**src/rtl/rat_recovery_ctrl.sv**
```systemverilog
// Front-RAT recovery sequencer: drains retirement, snapshots the committed map,
// then replays it into the front RAT LANES entries per cycle.
`timescale 1ns/1ps

// state | meaning
// IDLE  | no recovery in progress, rename free-running
// DRAIN | waiting for retirement to go quiet before snapshotting
// SNAP  | committed map frozen, captured at the exiting edge
// COPY  | replaying the snapshot into the front RAT, one lane group per cycle
// DONE  | one-cycle completion pulse, restart if another request arrived
module rat_recovery_ctrl #(
  parameter int ARCH_REGS = 32,
  parameter int PHY_WIDTH = 6,
  parameter int LANES     = 4
) (
  input  logic                           clk,
  input  logic                           rst_n,
  input  logic                           recover_req,
  input  logic                           retire_valid,
  input  logic [PHY_WIDTH*ARCH_REGS-1:0] back_rat,
  output logic                           back_rat_freeze,
  output logic                           rename_stall,
  output logic [LANES-1:0]               rat_wr_en,
  output logic [5*LANES-1:0]             rat_wr_arch,
  output logic [PHY_WIDTH*LANES-1:0]     rat_wr_phy,
  output logic                           recover_done,
  output logic                           busy
);

  localparam int GROUPS = ARCH_REGS / LANES;
  localparam int GW     = (GROUPS > 1) ? $clog2(GROUPS) : 1;
  localparam logic [GW-1:0] LAST_GRP = GW'(GROUPS - 1);

  typedef enum logic [2:0] {IDLE, DRAIN, SNAP, COPY, DONE} state_e;

  state_e                         state_q;
  logic [GW-1:0]                  grp_q;
  logic                           pending_q;
  logic [PHY_WIDTH*ARCH_REGS-1:0] snap_q;

  // A request seen in DONE is consumed by the restart itself, so the pending
  // clear on DONE->DRAIN deliberately overrides the set issued in that cycle.
  always_ff @(posedge clk or negedge rst_n) begin
    if (!rst_n) begin
      state_q   <= IDLE;
      grp_q     <= '0;
      pending_q <= 1'b0;
      snap_q    <= '0;
    end else begin
      if (recover_req && (state_q != IDLE)) pending_q <= 1'b1;
      case (state_q)
        IDLE: begin
          if (recover_req) state_q <= DRAIN;
        end
        DRAIN: begin
          if (!retire_valid) state_q <= SNAP;
        end
        SNAP: begin
          snap_q  <= back_rat;
          grp_q   <= '0;
          state_q <= COPY;
        end
        COPY: begin
          if (grp_q == LAST_GRP) begin
            grp_q   <= '0;
            state_q <= DONE;
          end else begin
            grp_q <= grp_q + GW'(1);
          end
        end
        DONE: begin
          if (pending_q || recover_req) begin
            pending_q <= 1'b0;
            state_q   <= DRAIN;
          end else begin
            state_q <= IDLE;
          end
        end
        default: state_q <= IDLE;
      endcase
    end
  end

  always_comb begin
    busy            = (state_q != IDLE);
    rename_stall    = (state_q != IDLE);
    back_rat_freeze = (state_q == SNAP) || (state_q == COPY);
    recover_done    = (state_q == DONE);
    rat_wr_en       = '0;
    rat_wr_arch     = '0;
    rat_wr_phy      = '0;
    if (state_q == COPY) begin
      for (int k = 0; k < LANES; k++) begin
        rat_wr_en[k]                       = 1'b1;
        rat_wr_arch[k*5 +: 5]              = 5'(int'(grp_q) * LANES + k);
        rat_wr_phy[k*PHY_WIDTH +: PHY_WIDTH] =
          snap_q[(int'(grp_q) * LANES + k) * PHY_WIDTH +: PHY_WIDTH];
      end
    end
  end

endmodule

```
**config.mk**
```make
export PLATFORM = ihp-sg13g2
export DESIGN_NAME = rat_recovery_ctrl
export DESIGN_NICKNAME = d
export VERILOG_FILES = /design/src/rtl/rat_recovery_ctrl.sv
export SDC_FILE = /design/constraint.sdc
export NUM_CORES = 1
export LEC_CHECK = 0
export BUFFER_PORTS_ARGS = -buffer_cell sg13g2_buf_1
export CAP_MARGIN = 25
export CORE_UTILIZATION = 59
export CTS_CLUSTER_DIAMETER = 120
export DETAILED_ROUTE_END_ITERATION = 10
export PLACE_DENSITY = 0.88
export RECOVER_POWER = 25
export SYNTH_ARGS = -nofsm -noshare
export SYNTH_HDL_FRONTEND = slang
export SYNTH_SLANG_ARGS = --single-unit
```
**constraint.sdc**
```tcl
create_clock -name clk -period 1.9 [get_ports clk]
set_input_delay 0.19 -clock clk [delete_from_list [all_inputs] [get_ports clk]]
set_output_delay 0.19 -clock clk [all_outputs]
set_load 0.02 [all_outputs]
```
==> summary.md, run 1 <==
| Metric | Value |
|---|---|
| Data arrival, critical path | `1.68 ns` |
| Initial DRC Count | `500` |
| Fmax | `534 MHz` |
| Crit path max fanout | `8` |
| Reg-to-Reg End | `snap_q[77]` |
| Finished Cell Area | `0.0226 mm2` |
| Reg2reg setup slack | `0.45 ns` |
| Die area | `between 0.04 and 0.05 mm2` |
| Tcrit/Tclk final | `98.6%` |
| # DRC | `0` |
| Netlist cell types | `25` |
| TritonCTS buffer count | `49` |
| WL/cell | `approximately 35 um` |
| Synth area leader | `dfrbpq_1` |
| Root buf cell | `buf_8` |
| Fin crit period | `1.87 ns` |
| CTS tree | `built` |
| Mean Syn Cell Area | `23.3 um2` |
| Layout Utilization | `between 70% and 80%` |
| H-tree depth | `5` |
| Crit end category | `output port` |
| Pwr Density | `approximately 860 mW/mm2` |
| Vias in the first global route | `7693` |
| Post-synth top cells | `267 x mux2_1, 199 x dfrbpq_1, 55 x nor2_1` |
| Worst Hold Class | `input pin to flip-flop` |
| Syn. warnings | `1` |
| Tap cells | `0` |
| Final Setup Violations | `0` |
| Layout cell share with drive strength beyond 1 | `6.95%` |
| Sequential area share after synthesis | `56.3%` |
| Synth top area cells | `dfrbpq_1 56%, mux2_1 28%, buf_8 3.1%` |
| Slew @ Worst Pin | `between 0.2 and 0.3 ns` |
| Setup Crit Path Kind | `flip-flop to output port` |
| Crit path launch type | `flip-flop` |
| Final ANT Viol Nets | `0` |
| CP Data Required Time | `between 1.5 and 2 ns` |
| Io pins | `248` |
| Top_reg_cell synth | `dfrbpq_1` |
| GPL Wtd Cong | `0.597` |
| Avg Vias per Cell | `6.26` |
| Initial Utilization | `60.9%` |
| Post-route total power | `19.5 mW` |
| Number of diodes | `0` |
| Die Wd | `between 200 and 250 um` |
| Area of the multi-input gates | `around 0.0066 mm2` |
| Register area | `0.00975 mm2` |
| CTS clock-pin slew for the worst setup and hold paths | `0.03 ns` |
| CTS sink cnt | `199` |
| Final Hold Viols | `0` |
| DRT Wirelength | `42.8 mm` |
| Filler cell count | `941` |
| Synthesis-stage register bit count | `199` |
| First-pass GRT wire length | `just under 60 mm` |
| Via count | `7567` |
| MaxCap Viol Count | `0` |
| Layout Nets | `~1400` |
| VDD IR max | `23.8 mV` |
| Hold Startpoint | `back_rat[168]` |
| Status | `finished with violations` |
| Post-Synthesis Cells | `between 700 and 800` |
| DP Wirelength | `28.7 mm` |
| Most frequent cell after synthesis | `mux2_1` |
| Largest net degree at the start of global routing | `17` |
| Total grt overflow | `0` |
| Chip height | `206 um` |
| PortBufs | `243` |
| Max Root-Sink Buffers | `3` |
| Hold worst-path end | `snap_q[168]` |
| Failing checks | `max-fanout violations` |
| Fin Setup TNS | `0 ns` |
| Rel. slew slack | `88.5%` |
| First-pass iteration count of the detailed router | `5` |
| Clock skew | `0.00619 ns` |
| Hold Path Stages | `2` |
| Total track usage | `12.5%` |
| Dpl cell area | `0.0190 mm2` |
| Worst-skew pair later-pin latency | `0.37 ns` |
| Max-slew violation count | `0` |
| Pleak | `591 nW` |
| Area growth, synth to finish | `30.5%` |
| Reg2reg path depth | `6` |
| Cell area after synthesis | `0.0173 mm2` |
| Max-fanout violation count | `1` |
| Row cnt | `44` |
| Synth top area share | `56.3%` |
| Initial antenna violation count | `0` |
| FF-to-FF Start | `state_q[2]` |
| Core ar. | `0.0284 mm2` |
## what timing repair did
| item | in CTS | in global routing |
|---|---|---|
| resized for setup | 0 | 22 |
| endpoints found under the setup margin | 0 | 21 |
| hold endpoints to repair | 95 | 25 |
| hold buffers | 95 | 25 |
| setup buffers | 0 | 0 |
## worst max-delay path by stage
stage | from | slack (ns) | to | depth (start not counted)
finish | grp_q[1] | 0.03 | rat_wr_phy[16] | 6
global route | grp_q[1] | -0.12 | rat_wr_phy[16] | 6
CTS | grp_q[0] | 0.01 | rat_wr_phy[2] | 7
detailed placement | grp_q[0] | 0.42 | rat_wr_phy[2] | 7
global placement | grp_q[0] | 0.45 | rat_wr_phy[4] | 7
floorplan | state_q[2] | 0.72 | rat_wr_phy[15] | 6
## per-stage QoR
step | hold slack, ns | setup WS, ns | instances
after floorplan | 0.268 | 0.722 | 744
after global placement | 0.279 | 0.448 | 1032
after detailed placement | 0.285 | 0.420 | 1032
after CTS | 0.000239 | 0.0116 | 1183
after global routing | -0.00932 | -0.115 | 1208
final | 0.0130 | 0.0267 | 1208
## worst max-delay path, cell delays in order, from the launching register on
cell	delay, ns
dfrbpq_1	0.20
buf_1	0.15
or2_2	0.18
buf_1	0.19
nor2_1	0.10
nor4_1	0.28
buf_1	0.20
## placed cells by master, fill, tap and decap left out, types with 16 or more instances in the layout
master         netlist  final
buf_1               24    339
buf_16               0     16
buf_2               22     18
buf_8               23     34
dfrbpq_1           199    198
dlygate4sd3_1        0    120
mux2_1             267    267
nand2_1             24     23
nand2b_1            26     25
nand3_1             21     21
nor2_1              55     55
nor4_1              24     22
o21ai_1             31     31
## registers in the layout, indices dropped and copies added (netlist names)
signal and flops:
snap_q 192, grp_q 3, pending_q 1, state_q 3
## area by class of cell
class,instances,area share (%)
timing repair buffer,481,20.6
multi-input combinational,463,29.1
sequential,199,43.2
tie,4,0.129
clock buffer,49,6.66
clock inverter,7,0.169
inverter,5,0.137
## power breakdown
group	switching [mW]	total (mW)	internal, mW
Combinational	2.93	6.28	3.35
Sequential	0.834	9.40	8.56
Clock	1.29	3.80	2.51
## cell families (layout without fill, tap and decap cells)
family	count (synthesis)	count (layout)	synth area share [%]
compound gates	34	34	1.81
buf+inv	78	542	5.81
flops	199	199	56.3
mux	267	267	28.0
other cells	1	4	0.0419
simple gates	162	162	7.99
## routing by layer
metal | up-vias | wire [um] | GRT usage [%]
Metal1 | 3681 | - | -
Metal2 | 3579 | 23200 | 32.7
Metal4 | 7 | 2660 | 0.877
Metal3 | 300 | 16900 | 18.1
Metal5 | - | 37 | 0
No activity file was read; power rests on OpenSTA's default activity.
==> run 2: changes to the inputs <==
--- a/config.mk
+++ b/config.mk
@@ -5,7 +5,7 @@
 export SDC_FILE = /design/constraint.sdc
 export NUM_CORES = 1
 export LEC_CHECK = 0
-export BUFFER_PORTS_ARGS = -buffer_cell sg13g2_buf_1
+export BUFFER_PORTS_ARGS = -buffer_cell sg13g2_buf_4
 export CAP_MARGIN = 25
 export CORE_UTILIZATION = 59
 export CTS_CLUSTER_DIAMETER = 120
==> run 2 against run 1 <==
Net effect:
- the flow still finishes with violations (max-fanout violations)
- first-iteration DRC count up 22%
- non-clock buffer count down 3
- worst hold slack better by 0.0039 ns
- wire length up 1.9%
- clock power about the same
- count of clock-buffer cells in the layout unchanged
- flip-flop and latch count unchanged
- clock skew down 0.0011 ns
- register-to-register slack worse by 0.02 ns
- critical path type unchanged
- critical endpoint is now rat_wr_phy[7]
- highest routed layer unchanged
==> summary.md, run 2 (synthesized netlist as in run 1, its figures left out) <==
| Metric | Value |
|---|---|
| CTS sink cnt | `199 (unchanged)` |
| Hold worst-path end | `snap_q[145] (was snap_q[168])` |
| Die Wd | `206 um (unchanged)` |
| Layout cell share with drive strength beyond 1 | `27.0% (was 6.95%)` |
| Root buf cell | `buf_8 (unchanged)` |
| Via count | `7650 (was 7567)` |
| Crit path max fanout | `8 (unchanged)` |
| Total grt overflow | `0 (unchanged)` |
| Postcts setup bufs | `0 (unchanged)` |
| PortBufs | `243 (unchanged)` |
| Tcrit/Tclk final | `95.8% (was 98.6%)` |
| Tap cells | `0 (unchanged)` |
| First-pass GRT wire length | `59.8 mm (was 59.5 mm)` |
| CTS clock-pin slew for the worst setup and hold paths | `0.03 ns (about the same)` |
| Core ar. | `0.0284 mm2 (unchanged)` |
| WL/cell | `36.2 um (was 35.4 um)` |
| First-pass iteration count of the detailed router | `5 (unchanged)` |
| Filler cell count | `764 (was 941)` |
| Vias in the first global route | `7681 (was 7693)` |
| Chip height | `206 um (unchanged)` |
| Layout Nets | `1396 (was 1399)` |
| Area of the multi-input gates | `0.00660 mm2 (was 0.00658 mm2)` |
| CP peak stage delay | `0.26 ns (was 0.28 ns)` |
| Avg Vias per Cell | `6.35 (was 6.26)` |
| Worst Hold Class | `input pin to flip-flop (unchanged)` |
| Rel. slew slack | `88.7% (was 88.5%)` |
| GPL Wtd Cong | `0.579 (was 0.597)` |
| Clock skew | `0.00514 ns (was 0.00619 ns)` |
| TritonCTS buffer count | `49 (unchanged)` |
| Reg2reg setup slack | `0.43 ns (was 0.45 ns)` |
| Worst-skew pair later-pin latency | `0.37 ns (about the same)` |
| Fin crit period | `1.82 ns (was 1.87 ns)` |
| DP Wirelength | `29.1 mm (was 28.7 mm)` |
| Slew @ Worst Pin | `0.283 ns (was 0.288 ns)` |
| FF-to-FF Start | `state_q[2] (unchanged)` |
| Initial antenna violation count | `0 (unchanged)` |
| Fmax | `549 MHz (was 534 MHz)` |
| Cell mode on critical path | `buf_2 (was buf_1)` |
| MaxCap Viol Count | `0 (unchanged)` |
| CP Data Required Time | `1.71 ns (about the same)` |
| Pwr Density | `826 mW/mm2 (was 863 mW/mm2)` |
| Status | `finished with violations (unchanged)` |
| Biggest register | `snap_q (unchanged)` |
| Max-fanout violation count | `1 (unchanged)` |
| CP Buf/Inv Count | `3 (unchanged)` |
| CTS tree | `built (unchanged)` |
| Commonest non-fill, non-tap cell in the layout | `mux2_1 (was buf_1)` |
| Reg-to-Reg End | `snap_q[103] (was snap_q[77])` |
| Cell family with most CP delay | `buffers and inverters (was simple AND/OR/NAND/NOR gates)` |
| Register area | `0.00975 mm2 (about the same)` |
| Crit end category | `output port (unchanged)` |
| Post-route total power | `20.1 mW (was 19.5 mW)` |
| Initial DRC Count | `609 (was 500)` |
| Total track usage | `12.7% (was 12.5%)` |
| Hold Path Stages | `2 (unchanged)` |
| Max Root-Sink Buffers | `3 (unchanged)` |
| Data arrival, critical path | `1.63 ns (was 1.68 ns)` |
| Crit path launch type | `flip-flop (unchanged)` |
| Area growth, synth to finish | `40.8% (was 30.5%)` |
| Pleak | `544 nW (was 591 nW)` |
| CP max stage cell | `nor4_1 (unchanged)` |
| Crit-path cells | `buf_2 -> buf_2 -> mux2_1 -> nor2_1 -> nor4_1 -> buf_4 (was buf_1 -> or2_2 -> buf_1 -> nor2_1 -> nor4_1 -> buf_1)` |
| Layout Utilization | `85.7% (was 79.4%)` |
| Max reg flops | `192 (unchanged)` |
| Final Setup Violations | `0 (unchanged)` |
| Final Hold Viols | `0 (unchanged)` |
| Largest net degree at the start of global routing | `17 (unchanged)` |
| Final ANT Viol Nets | `0 (unchanged)` |
| Io pins | `248 (unchanged)` |
| Setup Crit Path Kind | `flip-flop to output port (unchanged)` |
| VDD IR max | `9.12 mV (was 23.8 mV)` |
| Reg2reg path depth | `5 (was 6)` |
| Commonest cells after routing, fill and taps aside | `267 x mux2_1, 242 x buf_4, 199 x dfrbpq_1 (was 339 x buf_1, 267 x mux2_1, 198 x dfrbpq_1)` |
| Failing checks | `max-fanout violations (unchanged)` |
| Number of diodes | `0 (unchanged)` |
| Initial Utilization | `60.9% (unchanged)` |
| Die area | `0.0425 mm2 (unchanged)` |
| Max-slew violation count | `0 (unchanged)` |
| DRT Wirelength | `43.6 mm (was 42.8 mm)` |
| H-tree depth | `5 (unchanged)` |
| Hold Startpoint | `back_rat[145] (was back_rat[168])` |
| # DRC | `0 (unchanged)` |
| Top flop regs | `snap_q (192), grp_q (3), state_q (3) (unchanged)` |
| Row cnt | `44 (unchanged)` |
run 2: cell types whose count changed in the layout (fill, tap and decap cells not counted), sizes merged:
cell,change
buf,-10
dlygate4sd3,+7
run 2: area by class of cell:
class                   instances  share of cell area (%)
tie cells                       4                   0.119
inverters                       5                   0.127
repair buffers                478                    26.3
clock inverters                 7                   0.156
flip-flops and latches        199                    40.0
clock buffers                  49                    6.17
multi-input cells             463                    27.1
run 2: worst max path at each step:
stage | from | to | slack, ns | cells after the start
floorplan | state_q[2] | rat_wr_phy[15] | 0.72 | 6
CTS | grp_q[0] | rat_wr_phy[13] | 0.02 | 6
detailed placement | grp_q[0] | rat_wr_phy[8] | 0.37 | 6
global route | grp_q[0] | rat_wr_phy[7] | -0.05 | 6
global placement | grp_q[0] | rat_wr_phy[8] | 0.41 | 6
finish | grp_q[0] | rat_wr_phy[7] | 0.08 | 6
run 2: power breakdown:
group          switching (mW)  total [mW]  internal, mW
sequential              0.818        9.38          8.56
clock                    1.31        3.82          2.51
combinational            3.07        6.94          3.87
total                    5.20        20.1          14.9
run 2: what timing repair did:
| item | 4_1_cts | 5_1_grt |
|---|---|---|
| hold buffers | 86 | 41 |
| endpoints found under the setup margin | 1 | 22 |
| resized for setup | 1 | 22 |
| hold endpoints to repair | 86 | 41 |
run 2: per-layer routing:
layer / wire length (um) / track usage (%) / up-vias
Metal5: 53 / 0 / -
Metal4: 2020 / 0.543 / 6
Metal3: 17600 / 18.1 / 269
Metal2: 23900 / 33.7 / 3704
Metal1: - / - / 3671
run 2: per-stage QoR:
step	setup slack (ns)	hold slack, ns	instances	TNS (ns)	cell area (um2)
finish	0.0798	0.0169	1205	0	24400
global route	-0.0485	-0.0000709	1205	-0.133	24400
CTS	0.0152	0.000266	1164	0	23600
detailed placement	0.374	0.291	1022	0	20700
global placement	0.406	0.281	1022	0	20700
floorplan	0.722	0.268	744	0	17300
==> run 3: changes to the inputs <==
--- a/config.mk
+++ b/config.mk
@@ -11,7 +11,6 @@
 export CTS_CLUSTER_DIAMETER = 120
 export DETAILED_ROUTE_END_ITERATION = 10
 export PLACE_DENSITY = 0.88
-export RECOVER_POWER = 25
 export SYNTH_ARGS = -nofsm -noshare
 export SYNTH_HDL_FRONTEND = slang
 export SYNTH_SLANG_ARGS = --single-unit
==> run 3 against run 2 <==
Net effect:
- the flow still finishes with violations (max-fanout violations)
- largest cell class unchanged
- combinational power hardly changed
- critical endpoint unchanged
- wire length is essentially flat
- power is essentially flat
- register-to-register slack barely moved
==> summary.md, run 3 (synthesized netlist as in run 1, its figures left out) <==
| Metric | Value |
|---|---|
| Layout cell share with drive strength beyond 1 | `27.2% (was 27.0%)` |
| Number of diodes | `0 (unchanged)` |
| Biggest register | `snap_q (unchanged)` |
| Status | `finished with violations (unchanged)` |
| VDD IR max | `9.15 mV (was 9.12 mV)` |
| Initial Utilization | `60.9% (unchanged)` |
| Worst Hold Class | `input pin to flip-flop (unchanged)` |
| Max reg flops | `192 (unchanged)` |
| Commonest cells after routing, fill and taps aside | `267 x mux2_1, 243 x buf_4, 199 x dfrbpq_1 (was 267 x mux2_1, 242 x buf_4, 199 x dfrbpq_1)` |
| Final Hold Viols | `0 (unchanged)` |
| Worst-skew pair later-pin latency | `0.37 ns (about the same)` |
| Core ar. | `0.0284 mm2 (unchanged)` |
| CTS tree | `built (unchanged)` |
| Largest net degree at the start of global routing | `17 (unchanged)` |
| Rel. slew slack | `88.6% (was 88.7%)` |
| Initial DRC Count | `595 (was 609)` |
| Via count | `7622 (was 7650)` |
| Crit end category | `output port (unchanged)` |
| CP Data Required Time | `1.71 ns (about the same)` |
| Placed Cells | `1022 (unchanged)` |
| Dpl cell area | `0.0207 mm2 (unchanged)` |
| Tcrit/Tclk final | `96.6% (was 95.8%)` |
| CP max stage cell | `nor4_1 (unchanged)` |
| Fin worst setup slack | `0.0652 ns (was 0.0798 ns)` |
| CTS clock-pin slew for the worst setup and hold paths | `0.03 ns (about the same)` |
| CTS sink cnt | `199 (unchanged)` |
| Pleak | `544 nW (about the same)` |
| Tap cells | `0 (unchanged)` |
| Commonest non-fill, non-tap cell in the layout | `mux2_1 (unchanged)` |
| Max Used Layer | `Metal5 (unchanged)` |
| Die Wd | `206 um (unchanged)` |
| Final ANT Viol Nets | `0 (unchanged)` |
| CP peak stage delay | `0.27 ns (was 0.26 ns)` |
| DRT Wirelength | `43.6 mm (about the same)` |
| MaxCap Viol Count | `0 (unchanged)` |
| Crit-path cells | `buf_2 -> buf_2 -> mux2_1 -> nor2_1 -> nor4_1 -> buf_4 (unchanged)` |
| TritonCTS buffer count | `49 (unchanged)` |
| First-pass iteration count of the detailed router | `5 (unchanged)` |
| Max-fanout violation count | `1 (unchanged)` |
| Root buf cell | `buf_8 (unchanged)` |
| PortBufs | `243 (unchanged)` |
| Die area | `0.0425 mm2 (unchanged)` |
| Final Instance Count excl. Fillers | `1205 (unchanged)` |
| Total grt overflow | `0 (unchanged)` |
| WL/cell | `36.2 um (about the same)` |
| First-pass GRT wire length | `59.8 mm (unchanged)` |
| Place WS | `0.374 ns (unchanged)` |
| Cell mode on critical path | `buf_2 (unchanged)` |
| Data arrival, critical path | `1.64 ns (was 1.63 ns)` |
| H-tree depth | `5 (unchanged)` |
| DRT Metal2 WL | `23.9 mm (about the same)` |
| Io pins | `248 (unchanged)` |
| Clock skew | `0.00525 ns (was 0.00514 ns)` |
| Fin Setup TNS | `0 ns (unchanged)` |
| Postcts setup bufs | `0 (unchanged)` |
| Chip height | `206 um (unchanged)` |
| Max-slew violation count | `0 (unchanged)` |
| DP Wirelength | `29.1 mm (unchanged)` |
| Avg Vias per Cell | `6.33 (was 6.35)` |
| # DRC | `0 (unchanged)` |
| WL Metal4 | `2.06 mm (was 2.02 mm)` |
| Pwr Density | `826 mW/mm2 (about the same)` |
| Total track usage | `12.7% (unchanged)` |
| Worst hold slack | `0.0178 ns (was 0.0169 ns)` |
| Layout Nets | `1396 (unchanged)` |
| Top flop regs | `snap_q (192), grp_q (3), state_q (3) (unchanged)` |
| Vias in the first global route | `7681 (unchanged)` |
| GPL Wtd Cong | `0.579 (unchanged)` |
| Finished Cell Area | `0.0244 mm2 (about the same)` |
| Initial antenna violation count | `0 (unchanged)` |
| Crit path max fanout | `8 (unchanged)` |
| Fin crit period | `1.83 ns (was 1.82 ns)` |
| Slew @ Worst Pin | `0.285 ns (was 0.283 ns)` |
| WL Metal3 | `17.6 mm (about the same)` |
| Fmax | `545 MHz (was 549 MHz)` |
| Area growth, synth to finish | `40.9% (was 40.8%)` |
| Setup Crit Path Kind | `flip-flop to output port (unchanged)` |
| Failing checks | `max-fanout violations (unchanged)` |
| Crit path launch type | `flip-flop (unchanged)` |
| Row cnt | `44 (unchanged)` |
| Max Root-Sink Buffers | `3 (unchanged)` |
| Final Setup Violations | `0 (unchanged)` |
run 3: cell count changes in the layout (fill, tap and decap cells not counted):
cell	change
buf_2	+2
buf_4	+1
buf_1	-3
run 3: final timing paths:
path	startpoint	to	slack (ns)	cells past startpoint
worst max-delay path	grp_q[0]	rat_wr_phy[7]	0.07	6
worst min-delay path	back_rat[145]	snap_q[145]	0.02	2
worst max register to register	state_q[2]	snap_q[103]	0.44	5
worst min register to register	state_q[2]	state_q[1]	0.31	1
max in group asynchronous	rst_n	snap_q[152]	1.14	4
min in group asynchronous	rst_n	snap_q[4]	0.21	2
run 3: what timing repair did:
action                                 in CTS  in global routing
endpoints found under the hold margin      86                 41
resized for setup                           1                 22
hold buffers                               86                 41
setup endpoints to repair                   1                 22
run 3: area by class of cell:
| class | instances | area [um2] |
|---|---|---|
| tie cells | 4 | 29.0 |
| multi-input cells | 463 | 6600 |
| clock inverters | 7 | 38.1 |
| clock buffers | 49 | 1500 |
| flip-flops and latches | 199 | 9750 |
| fillers | 761 | 4050 |
| repair buffers | 478 | 6430 |
| inverters | 5 | 30.8 |
run 3: through the flow:
step | total power [mW] | utilization, %
after global placement | 15.6 | 72.7
after global routing | 20.9 | 85.8
after CTS | 19.7 | 83.1
after floorplan | 13.9 | -
after detailed placement | 15.7 | 72.7
final | 20.1 | 85.8
run 3: metal layers:
layer	global-route usage [%]	up-vias
Metal3	18.1	288
Metal2	33.7	3659
Metal4	0.543	6
Metal1	-	3669
Metal5	0	-
run 3: power breakdown:
group / switching [mW] / internal [mW]
Combinational: 3.08 / 3.87
Clock: 1.30 / 2.51
Sequential: 0.822 / 8.56
run 3: worst max-delay path, delay by kind of cell (launching register included):
kind	cells	cell delay [ns]
buf+inv	3	0.57
flops	1	0.25
mux	1	0.13
simple gates	2	0.32
